## config.mk

```make
export PLATFORM = ihp-sg13g2
export DESIGN_NAME = an_encoder
export DESIGN_NICKNAME = d
export VERILOG_FILES = /design/src/rtl/an_encoder_pkg.sv /design/src/rtl/an_shift_add_mul.sv /design/src/rtl/an_encoder.sv
export SDC_FILE = /design/constraint.sdc
export NUM_CORES = 1
export LEC_CHECK = 0
export BUFFER_PORTS_ARGS = -buffer_cell sg13g2_buf_2
export CORE_UTILIZATION = 25
export CTS_CLUSTER_SIZE = 8
export DETAILED_ROUTE_END_ITERATION = 10
export HOLD_SLACK_MARGIN = 0.1
export PLACE_DENSITY_LB_ADDON = 0.15
export SLEW_MARGIN = 40
export SYNTH_ARGS = -nofsm -noshare
export SYNTH_HDL_FRONTEND = slang
export SYNTH_SLANG_ARGS = --single-unit
```

## constraint.sdc

```tcl
create_clock -name clk -period 2.99 [get_ports clk]
set_input_delay 0.1495 -clock clk [delete_from_list [all_inputs] [get_ports clk]]
set_output_delay 0.1495 -clock clk [all_outputs]
set_load 0.02 [all_outputs]
```

## src/rtl/an_encoder_pkg.sv

```systemverilog
// an_encoder_pkg
// Shared constants and types for the AN-code encoder and its matching decoder.
//   A     : the AN-code multiplier (37)
//   A_W   : bit width of A
//   N_W   : data word width
//   AN_W  : codeword width, wide enough that A*N never overflows
//   CNT_W : width of the shift-add bit counter
//   an_state_e : encoder FSM states
//   a_bit()    : selects one bit of A, reading 0 past its top bit
package an_encoder_pkg;

    localparam int A_W   = 6;
    localparam int N_W   = 12;
    localparam int AN_W  = N_W + A_W;
    localparam int CNT_W = 3;

    localparam logic [A_W-1:0] A = 6'd37;

    typedef enum logic [1:0] {
        ST_IDLE = 2'd0,
        ST_MUL  = 2'd1,
        ST_HOLD = 2'd2
    } an_state_e;

    // The counter can index past A's top bit, so pad A out to the counter's
    // full range and read zeros there.
    function automatic logic a_bit(input logic [CNT_W-1:0] idx);
        logic [(1<<CNT_W)-1:0] a_ext;
        a_ext = {{((1<<CNT_W)-A_W){1'b0}}, A};
        return a_ext[idx];
    endfunction

endpackage

```

## src/rtl/an_shift_add_mul.sv

```systemverilog
// an_shift_add_mul
// Sequential shift-add multiplier computing A*N one bit of A per cycle.
// Ports:
//   clk, rst_n : clock and asynchronous active-low reset
//   start_i    : latch n_i, clear the accumulator and the bit counter
//   step_i     : process bit cnt of A (add N<<cnt when that bit is 1)
//   n_i        : data word N
//   acc_o      : running accumulator (A*N once all A_W bits are processed)
//   last_o     : the bit currently indexed is the top bit of A
module an_shift_add_mul
    import an_encoder_pkg::*;
(
    input  logic            clk,
    input  logic            rst_n,
    input  logic            start_i,
    input  logic            step_i,
    input  logic [N_W-1:0]  n_i,
    output logic [AN_W-1:0] acc_o,
    output logic            last_o
);

    logic [N_W-1:0]   n_q,   n_d;
    logic [AN_W-1:0]  acc_q, acc_d;
    logic [CNT_W-1:0] cnt_q, cnt_d;
    logic [AN_W-1:0]  n_shift_s;

    // Next-state logic for the datapath: load, one shift-add step, or hold.
    always_comb begin
        n_d       = n_q;
        acc_d     = acc_q;
        cnt_d     = cnt_q;
        // N is widened to the full codeword width before shifting so no
        // partial product loses its high bits.
        n_shift_s = {{A_W{1'b0}}, n_q} << cnt_q;
        if (start_i) begin
            n_d   = n_i;
            acc_d = {AN_W{1'b0}};
            cnt_d = {CNT_W{1'b0}};
        end else if (step_i) begin
            if (a_bit(cnt_q)) begin
                acc_d = acc_q + n_shift_s;
            end else begin
                acc_d = acc_q;
            end
            cnt_d = cnt_q + {{(CNT_W-1){1'b0}}, 1'b1};
        end else begin
            n_d   = n_q;
            acc_d = acc_q;
            cnt_d = cnt_q;
        end
    end

    // Datapath registers; reset discards any partial product.
    always_ff @(posedge clk or negedge rst_n) begin
        if (!rst_n) begin
            n_q   <= {N_W{1'b0}};
            acc_q <= {AN_W{1'b0}};
            cnt_q <= {CNT_W{1'b0}};
        end else begin
            n_q   <= n_d;
            acc_q <= acc_d;
            cnt_q <= cnt_d;
        end
    end

    assign acc_o  = acc_q;
    assign last_o = (cnt_q == CNT_W'(A_W - 1));

endmodule

```

## src/rtl/an_encoder.sv

```systemverilog
// an_encoder
// AN-code encoder: accepts a 12-bit word N and delivers the codeword 37*N.
// Ports:
//   clk, rst_n : clock and asynchronous active-low reset
//   in_valid   : N offered on in_n
//   in_ready   : N accepted this cycle (only in IDLE)
//   in_n       : data word N
//   out_valid  : codeword presented on out_an (only in HOLD)
//   out_ready  : consumer takes out_an this cycle
//   out_an     : codeword A*N, forced to 0 whenever out_valid is low
//   busy       : FSM is in MUL or HOLD
//   enc_count  : number of delivered codewords, wrapping silently
module an_encoder
    import an_encoder_pkg::*;
(
    input  logic            clk,
    input  logic            rst_n,
    input  logic            in_valid,
    output logic            in_ready,
    input  logic [N_W-1:0]  in_n,
    output logic            out_valid,
    input  logic            out_ready,
    output logic [AN_W-1:0] out_an,
    output logic            busy,
    output logic [15:0]     enc_count
);

    an_state_e       state_q, state_d;
    logic [15:0]     enc_count_q, enc_count_d;
    logic            start_s;
    logic            step_s;
    logic            last_s;
    logic [AN_W-1:0] acc_s;

    an_shift_add_mul u_mul (
        .clk     (clk),
        .rst_n   (rst_n),
        .start_i (start_s),
        .step_i  (step_s),
        .n_i     (in_n),
        .acc_o   (acc_s),
        .last_o  (last_s)
    );

    // Next-state, datapath control and delivery counting.
    always_comb begin
        state_d     = state_q;
        enc_count_d = enc_count_q;
        start_s     = 1'b0;
        step_s      = 1'b0;
        case (state_q)
            ST_IDLE: begin
                if (in_valid) begin
                    start_s = 1'b1;
                    state_d = ST_MUL;
                end else begin
                    state_d = ST_IDLE;
                end
            end
            ST_MUL: begin
                step_s = 1'b1;
                if (last_s) begin
                    state_d = ST_HOLD;
                end else begin
                    state_d = ST_MUL;
                end
            end
            ST_HOLD: begin
                // A word offered alongside out_ready is not taken here;
                // in_ready only rises once back in IDLE.
                if (out_ready) begin
                    enc_count_d = enc_count_q + 16'd1;
                    state_d     = ST_IDLE;
                end else begin
                    state_d = ST_HOLD;
                end
            end
            default: begin
                state_d = ST_IDLE;
            end
        endcase
    end

    // FSM state and delivery counter.
    always_ff @(posedge clk or negedge rst_n) begin
        if (!rst_n) begin
            state_q     <= ST_IDLE;
            enc_count_q <= 16'd0;
        end else begin
            state_q     <= state_d;
            enc_count_q <= enc_count_d;
        end
    end

    assign in_ready  = (state_q == ST_IDLE);
    assign out_valid = (state_q == ST_HOLD);
    assign busy      = (state_q == ST_MUL) || (state_q == ST_HOLD);
    assign out_an    = (state_q == ST_HOLD) ? acc_s : {AN_W{1'b0}};
    assign enc_count = enc_count_q;

endmodule

```

Word-level counts from Yosys, hierarchy flattened
Memory sizes are Yosys's and may differ from the RTL's.
Index checks and enable logic that the tools add are counted.
- add/subtract/negate cells: 3
- $lt $le $gt $ge: 1
- eq/ne operators: 3
- shift-type cells: 1
- mux-type cells: 14
- reductions and logical operators: 6
- operator list (cell ; count):
    2-to-1 mux 18 bit ; 4
    adder 18 bit ; 1
    left shift 12 x 3 -> 18 bit ; 1
    adder 16 x 1 -> 16 bit (second input constant) ; 1
    2-to-1 mux 3 bit ; 2
    case mux 2 bit (3 select lines) ; 1
    2-to-1 mux 1 bit ; 5
    < comparator 3 x 4 -> 1 bit (second input constant) ; 1
    2-to-1 mux 2 bit ; 2
    AND reduction 2 bit ; 2
    nonzero test 2 bit ; 2
    adder 3 x 1 -> 3 bit (second input constant) ; 1
    equality test 3 bit (second input constant) ; 1
    equality test 2 x 1 -> 1 bit (second input constant) ; 1
    equality test 2 bit (second input constant) ; 1
    logical NOT 2 bit ; 1
    logical OR 1 bit ; 1
- bits in registers: 51
- memory bits (read-only): 8
- bits of input ports: 16
- output and inout bits: 37
- logic and storage cells: 34
- memories kept: 1
- memory list (memory ; words ; width ; read ports ; clocked after memory_dff ; write ports ; RTL line ; source):
    (name not given) ; 8 ; 1 ; 1 ; 0 ; 0 ; an_encoder_pkg.sv:30 ; return a_ext[idx];

Logic depth before layout (Yosys ltp)
Gate-level depths: netlist (run 1).
- depth after elaboration: 5
- depth in mapped cells: 18
- gate-level depth less buffers: 13

Cells and area by module
From an unflattened synthesis (run 1), not the netlist that was laid out.
- cells, all modules: 420
- area total of the unflattened synthesis: 6689.4 um^2
- by module, submodules not included (module ; times used ; cells each ; area an instance (um^2) ; seq. area each (um^2)):
    an_shift_add_mul ; 1 ; 327 ; 5016.6 ; 1616.6
    an_encoder ; 1 ; 93 ; 1672.9 ; 881.8

Worst setup path before layout (run 1)
No wires, ideal clock.
- path type: register -> register
- start point: reg u_mul.cnt_q[0]
- end point: reg u_mul.acc_q[16] (netlist: u_mul.acc_o[16])
- library setup time: 120 ps
- data arrival time: 2207 ps
- data required time: 2870 ps
- setup slack: 663 ps
- stages on the path, launching flop included: 18
- path buffers: 4
- period minus slack after synthesis: 2327 ps
- path through: dfrbpq_1 buf_8 buf_2 mux4_1 and2_1 a21oi_2 xor2_1 nor3_1 a221oi_1 buf_2 a21oi_1 nor4_2 nand4_1 nand4_1 buf_8 mux2_2 a21o_1 nand3_1
- cells in the longest elaborated chain, start to end: 5
- elaborated cells on any way between the ends: 9
- those cells by class: add/sub: 1; shift: 1; mux: 4; reduce/logical: 2; memory: 1
- ends and longest elaborated chain (element ; RTL line ; source):
    from (decl) ; an_shift_add_mul.sv:24 ; logic [CNT_W-1:0] cnt_q, cnt_d;
    from (signal assigned) ; an_shift_add_mul.sv:58 ; cnt_q <= {CNT_W{1'b0}};
    from (signal assigned) ; an_shift_add_mul.sv:62 ; cnt_q <= cnt_d;
    left shift 12 x 3 -> 18 bit ; an_shift_add_mul.sv:34 ; n_shift_s = {{A_W{1'b0}}, n_q} << cnt_q;
    adder 18 bit ; an_shift_add_mul.sv:41 ; acc_d = acc_q + n_shift_s;
    2-to-1 mux 18 bit ; an_shift_add_mul.sv:40 ; if (a_bit(cnt_q)) begin
    2-to-1 mux 18 bit ; an_shift_add_mul.sv:39 ; end else if (step_i) begin
    2-to-1 mux 18 bit ; an_shift_add_mul.sv:35 ; if (start_i) begin
    to (signal assigned) ; an_shift_add_mul.sv:57 ; acc_q <= {AN_W{1'b0}};
    to (decl) ; an_shift_add_mul.sv:23 ; logic [AN_W-1:0] acc_q, acc_d;
Several ways; a longest one is shown, not always the timed one. The select of a mux whose other input is x is not followed.
A chain may end at the register's enable or synchronous reset.

Worst setup path after layout (run 1)
Ends and elaborated chain as after synthesis.

==> results.toml, run 1 <==
[synth]
synth_comb_area_leader = "simple AND/OR/NAND/NOR gates"
synth.area.mux_share = 0.115
synth_area_leaders = "dfrbpq_1 39%, mux2_1 7.0%, o21ai_1 4.9%"
yosysWarnings = 1
netlist_instances = 422
synth_xor_area_frac = 0.0721
synth_compound_area_frac = 0.139
yosys.area.top_type = "dfrbpq_1"
netlist.area_leader.share = 0.388
synth-main-ff-cell = "dfrbpq_1"
avgSynthCellArea_um2 = 15.3
syn_area_mm2 = 0.00644
ys_types = 32
synthSimpleGateAreaFrac = 0.229
yosysSeqAreaShare = 0.388
synth_fp_nets = 438
ys_ff_latch = 51

[pwr]
powerDensity_mw_per_mm2 = 528
power_uw = 3790
ir_drop_mv = 7.12
p_leak_uw = 1.16

[sta]
finalSetupViolations = 0
period_share = 0.920
fmax_mhz = 363
min_period_ns = 2.75
hold_violations = 0
slew_headroom = 0.833
slew_viol_final = 0
layout_setup_ws_ns = 0.238
tightest_slew_ns = 0.419
holdWs_ns = 0.160
drv_fanout = 0
clock_skew_ns = 0.00381

[worst_setup_path]
crit_chain = "buf_2 -> mux4_1 -> a22oi_1 -> nand2b_1 -> nor2b_1 -> a221oi_1 -> a221oi_1 -> a21oi_1 -> nor4_2 -> nand4_1 -> nand4_1 -> buf_1 -> mux2_2 -> a21o_1 -> nand3_1"
cp.required_ns = 3.05
crit_fanout = 8
cpPeakStageDelay_ns = 0.29
start_kind = "flop"
criticalPathCategory = "reg2reg"
critPathSlowestCell = "nor4_2"
end_kind = "flop"
cp.arrival_ns = 2.81

[global_route]
track_usage = 0.0483
antenna_found_initial = 0
grt_max_degree = 9
grt_pass1_vias = 3236
grt_remaining_overflow = 0
grt_pass1_wl_um = 21200

[route]
drc = 0
routedWlPerCell_um = 27.0
drt-initial-drc-count = 139
viasPerCell = 6.17
vias = 3066
wl_um = 13400
ant_nets = 0
drtPass1Iterations = 4

[min_path]
hp-class = "in2reg"

[die]
core_mm2 = 0.0254
start_util = 0.254
die_area_mm2 = 0.0382
die_w_um = 196
row_count = 42
n_tap_cell = 0
die_height_um = 196
pin_count = 53

[outcome]
status = "finished, final reports clean"

[clocking]
postCtsHoldBufs = 0
tritoncts = "done"
cts-root-buf = "buf_8"
insertion_delay_ns = 0.18
cts.sinks = 51
clk_pin_slew_ns = 0.03
cts_max_level = 3
cts.path.max_buffers = 2
numCtsBuffers = 9

[cells_and_area]
drive_gt1_frac = 0.139
syn2layout_area_growth_pct = 11.3
n_fill_cell = 1766
final_cells = 497
antenna_cells = 0
num-nets-final = 510
final_area_mm2 = 0.00717

[place]
gp_congestion = 0.497
hpwl_um = 10700
dpl-instance-area_mm2 = 0.00691
pre_cts_slack_ns = 0.176
place_inst = 480
io_buffers = 52

[job]
max_cap_viol_count = 0
layout make-up:
type / count / area (µm²) / share of cell area
inverters: 26 / 142 / 0.0197
multi-input cells: 321 / 3570 / 0.498
flip-flops and latches: 51 / 2500 / 0.348
clock inverters: 5 / 27.2 / 0.00380
repair buffers: 85 / 717 / 0.0999
clock buffers: 9 / 212 / 0.0296
kinds of logic (layout without fill, tap and decap cells):
kind of cell | after synthesis | in the layout
AND/OR/NAND/NOR | 169 | 169
AO/OA/AOI/OAI | 87 | 87
flip-flops | 51 | 51
multiplexers | 33 | 33
XOR/XNOR | 32 | 32
buffers and inverters | 50 | 125
flip-flops by register name, summed over array words and instances (netlist names):
register,cells
u_mul.acc_o,18
enc_count,16
u_mul.n_q,12
u_mul.cnt_q,3
state_q,2
Yosys cell counts (10+ instances only):
cell type	count
a21oi_1	21
nor2_1	37
and2_1	29
a22oi_1	11
buf_1	17
a21o_1	13
dfrbpq_1	51
nor3_1	10
o21ai_1	35
inv_1	26
xor2_1	12
nand3_1	15
mux2_1	25
nand2_1	37
xnor2_1	20
nor2b_1	14
placed cells by master (no fill, tap or decap), drive strengths merged, types with 2 or more instances in the layout:
cell type / Yosys / final
xnor2: 20 / 20
xor2: 12 / 12
and4: 2 / 2
mux4: 7 / 7
o21ai: 35 / 35
a221oi: 5 / 5
nand3b: 4 / 4
nor3: 10 / 10
nor2: 37 / 37
a21o: 13 / 13
a22oi: 11 / 11
dfrbpq: 51 / 51
nand2b: 6 / 6
buf: 24 / 94
inv: 26 / 31
nor2b: 15 / 15
mux2: 26 / 26
and3: 6 / 6
nand2: 37 / 37
and2: 29 / 29
a21oi: 23 / 23
nand4: 5 / 5
nand3: 15 / 15
metrics by stage:
stage	utilization	setup TNS (ns)
2_1_floorplan	-	0
3_3_place_gp	0.272	0
3_5_place_dp	0.272	0
4_1_cts	0.282	0
5_1_grt	0.283	-0.00417
6_report	0.283	0
critical path, delay by kind of cell, from the launching register on:
| kind | cells | cell delay (ns) |
|---|---|---|
| buffers and inverters | 2 | 0.29 |
| DFF | 1 | 0.26 |
| AOI/OAI and AO/OA | 5 | 0.79 |
| and+or+nand+nor | 6 | 0.85 |
| muxes | 2 | 0.45 |
per-layer routing:
layer | track usage | wire length (µm) | vias to the layer above | share of wire
Metal5 | 0 | 0 | - | 0
Metal4 | 0 | 180 | 0 | 0.013
Metal3 | 0.0842 | 6350 | 28 | 0.47
Metal2 | 0.111 | 6900 | 1401 | 0.51
Metal1 | - | - | 1637 | -
power by group:
group / internal, µW / switching (µW)
clock: 227 / 186
combinational: 881 / 1070
sequential: 1250 / 171
total: 2360 / 1430
path summary, 6_finish.rpt:
check	depth (start not counted)	endpoint	from	slack, ns
max reg2reg	15	u_mul.acc_o[16]	u_mul.cnt_q[0]	0.24
min	2	u_mul.n_q[1]	in_n[1]	0.16
max in group asynchronous	4	u_mul.n_q[11]	rst_n	2.07
min reg2reg	1	enc_count[15]	enc_count[15]	0.27
min in group asynchronous	1	u_mul.acc_o[3]	rst_n	0.17
max	15	u_mul.acc_o[16]	u_mul.cnt_q[0]	0.24
timing repair:
action | 4_1_cts | 5_1_grt
gates resized for setup | 0 | 0
setup endpoints to repair | 0 | 2
setup buffers | 0 | 3
endpoints found under the hold margin | 0 | 0
Power figures use the tool's default switching activity.
==> inputs of run 2 (changes only) <==
CORE_UTILIZATION = 59   (was 25)
==> results.toml, run 2 (same netlist as run 1, synthesis figures left out) <==
[route]
viasPerCell = 6.19
wl_um = 11800
drt-initial-drc-count = 200
vias = 3143
drc = 0
drtPass1Iterations = 4
routedWlPerCell_um = 23.2
ant_nets = 0

[die]
die_height_um = 139
n_tap_cell = 0
row_count = 27
die_w_um = 139
die_area_mm2 = 0.0195
start_util = 0.606
pin_count = 53
core_mm2 = 0.0106

[global_route]
grt_pass1_wl_um = 19300
grt_pass1_vias = 3167
track_usage = 0.0848
grt_remaining_overflow = 0
grt_max_degree = 9
antenna_found_initial = 0

[sta]
layout_setup_ws_ns = 0.226
holdWs_ns = 0.138
slew_headroom = 0.831
tightest_slew_ns = 0.425
fmax_mhz = 362
finalSetupViolations = 0
tns_ns = 0
rsz0062_at_grt = "no"
period_share = 0.925
slew_viol_final = 0
min_period_ns = 2.76
hold_violations = 0
drv_fanout = 0
clock_skew_ns = 0.0140

[job]
max_cap_viol_count = 0

[cells_and_area]
final_common_cell = "buf_2"
largest_register_ffs = 18
syn2layout_area_growth_pct = 13.1
final_cell_mix = "54 x buf_2, 51 x dfrbpq_1, 37 x nor2_1, 37 x nand2_1, 35 x o21ai_1"
num-nets-final = 521
antenna_cells = 0
n_fill_cell = 534
drive_gt1_frac = 0.134

[place]
io_buffers = 52
hpwl_um = 9070
pre_cts_slack_ns = 0.241
gp_congestion = 0.477

[clocking]
insertion_delay_ns = 0.24
cts.path.max_buffers = 2
tritoncts = "done"
cts.sinks = 51
cts-root-buf = "buf_4"
numCtsBuffers = 9
cts_max_level = 3
clk_pin_slew_ns = 0.05

[pwr]
powerDensity_mw_per_mm2 = 500
p_leak_uw = 0.250
p_switching_uw = 1390
p_sw_frac = 0.381
internal_power_uw = 2250
pwr-share-comb = 0.537
ir_drop_mv = 4.48
power_frac_seq = 0.388
p_clk_frac = 0.075

[outcome]
status = "finished, final reports clean"

[worst_setup_path]
r2r_setup_slack_ns = 0.23
cp.required_ns = 3.10
end_kind = "flop"
r2r_start = "u_mul.cnt_q[0]"
crit_fanout = 7
rr_worst_depth = 14
cp.arrival_ns = 2.88
start_kind = "flop"
r2r_end = "u_mul.acc_o[16]"
criticalPathCategory = "reg2reg"

[min_path]
hp-class = "in2async"
==> run 2: layout make-up <==
type / count / area [µm²] / share of cell area
repair buffers: 96 / 913 / 0.125
clock buffers: 9 / 131 / 0.0179
flip-flops and latches: 51 / 2500 / 0.343
multi-input cells: 321 / 3570 / 0.491
inverters: 26 / 142 / 0.0194
clock inverters: 5 / 27.2 / 0.00374
==> run 2: worst max-delay path: stages, from the launching register on <==
cell and delay [ns]:
dfrbpq_1 0.25, nor2_1 0.20, and3_1 0.19, a221oi_1 0.17
a21o_1 0.16, a221oi_1 0.22, a221oi_1 0.13, buf_2 0.11
a21oi_1 0.10, nor4_2 0.10, nand4_1 0.08, nand4_1 0.38
a221oi_1 0.32, a21o_1 0.17, nand3_1 0.07
==> run 2: power by group through the flow <==
stage	combinational (µW)	clock [µW]	sequential (µW)
2_1_floorplan	1610	0	1370
3_3_place_gp	1840	0	1420
3_5_place_dp	1900	0	1430
4_1_cts	1920	281	1420
5_1_grt	2160	308	1450
6_report	1960	271	1410
==> run 2: timing repair <==
action	CTS	global route
hold endpoints to repair	11	2
setup endpoints to repair	0	3
resized for setup	0	1
hold buffers	11	2
setup buffers	0	2
==> run 2: per-stage QoR <==
stage	cells	utilization	instance area [µm²]	total power, µW
2_1_floorplan	422	-	6440	2980
3_3_place_gp	479	0.649	6900	3270
3_5_place_dp	479	0.649	6900	3330
4_1_cts	504	0.680	7230	3620
5_1_grt	508	0.685	7280	3910
6_report	508	0.685	7280	3640
==> run 2: worst max path at each step <==
stage	from	end	slack (ns)	cells past startpoint
after global routing	u_mul.cnt_q[0]	u_mul.acc_o[17]	0.005	13
after floorplan	u_mul.cnt_q[0]	u_mul.acc_o[16]	0.66	17
after global placement	u_mul.cnt_q[0]	u_mul.acc_o[16]	0.38	15
after detailed placement	u_mul.cnt_q[0]	u_mul.acc_o[15]	0.24	15
final	u_mul.cnt_q[0]	u_mul.acc_o[16]	0.23	14
after CTS	u_mul.cnt_q[1]	u_mul.acc_o[17]	0.22	15
==> run 2: layer usage <==
| layer | track usage | wire length, µm | share of wire | vias to the layer above |
|---|---|---|---|---|
| Metal1 | - | - | - | 1664 |
| Metal2 | 0.222 | 6300 | 0.53 | 1373 |
| Metal3 | 0.129 | 4890 | 0.42 | 104 |
| Metal4 | 0 | 572 | 0.049 | 2 |
| Metal5 | 0 | 15 | 0.0013 | - |
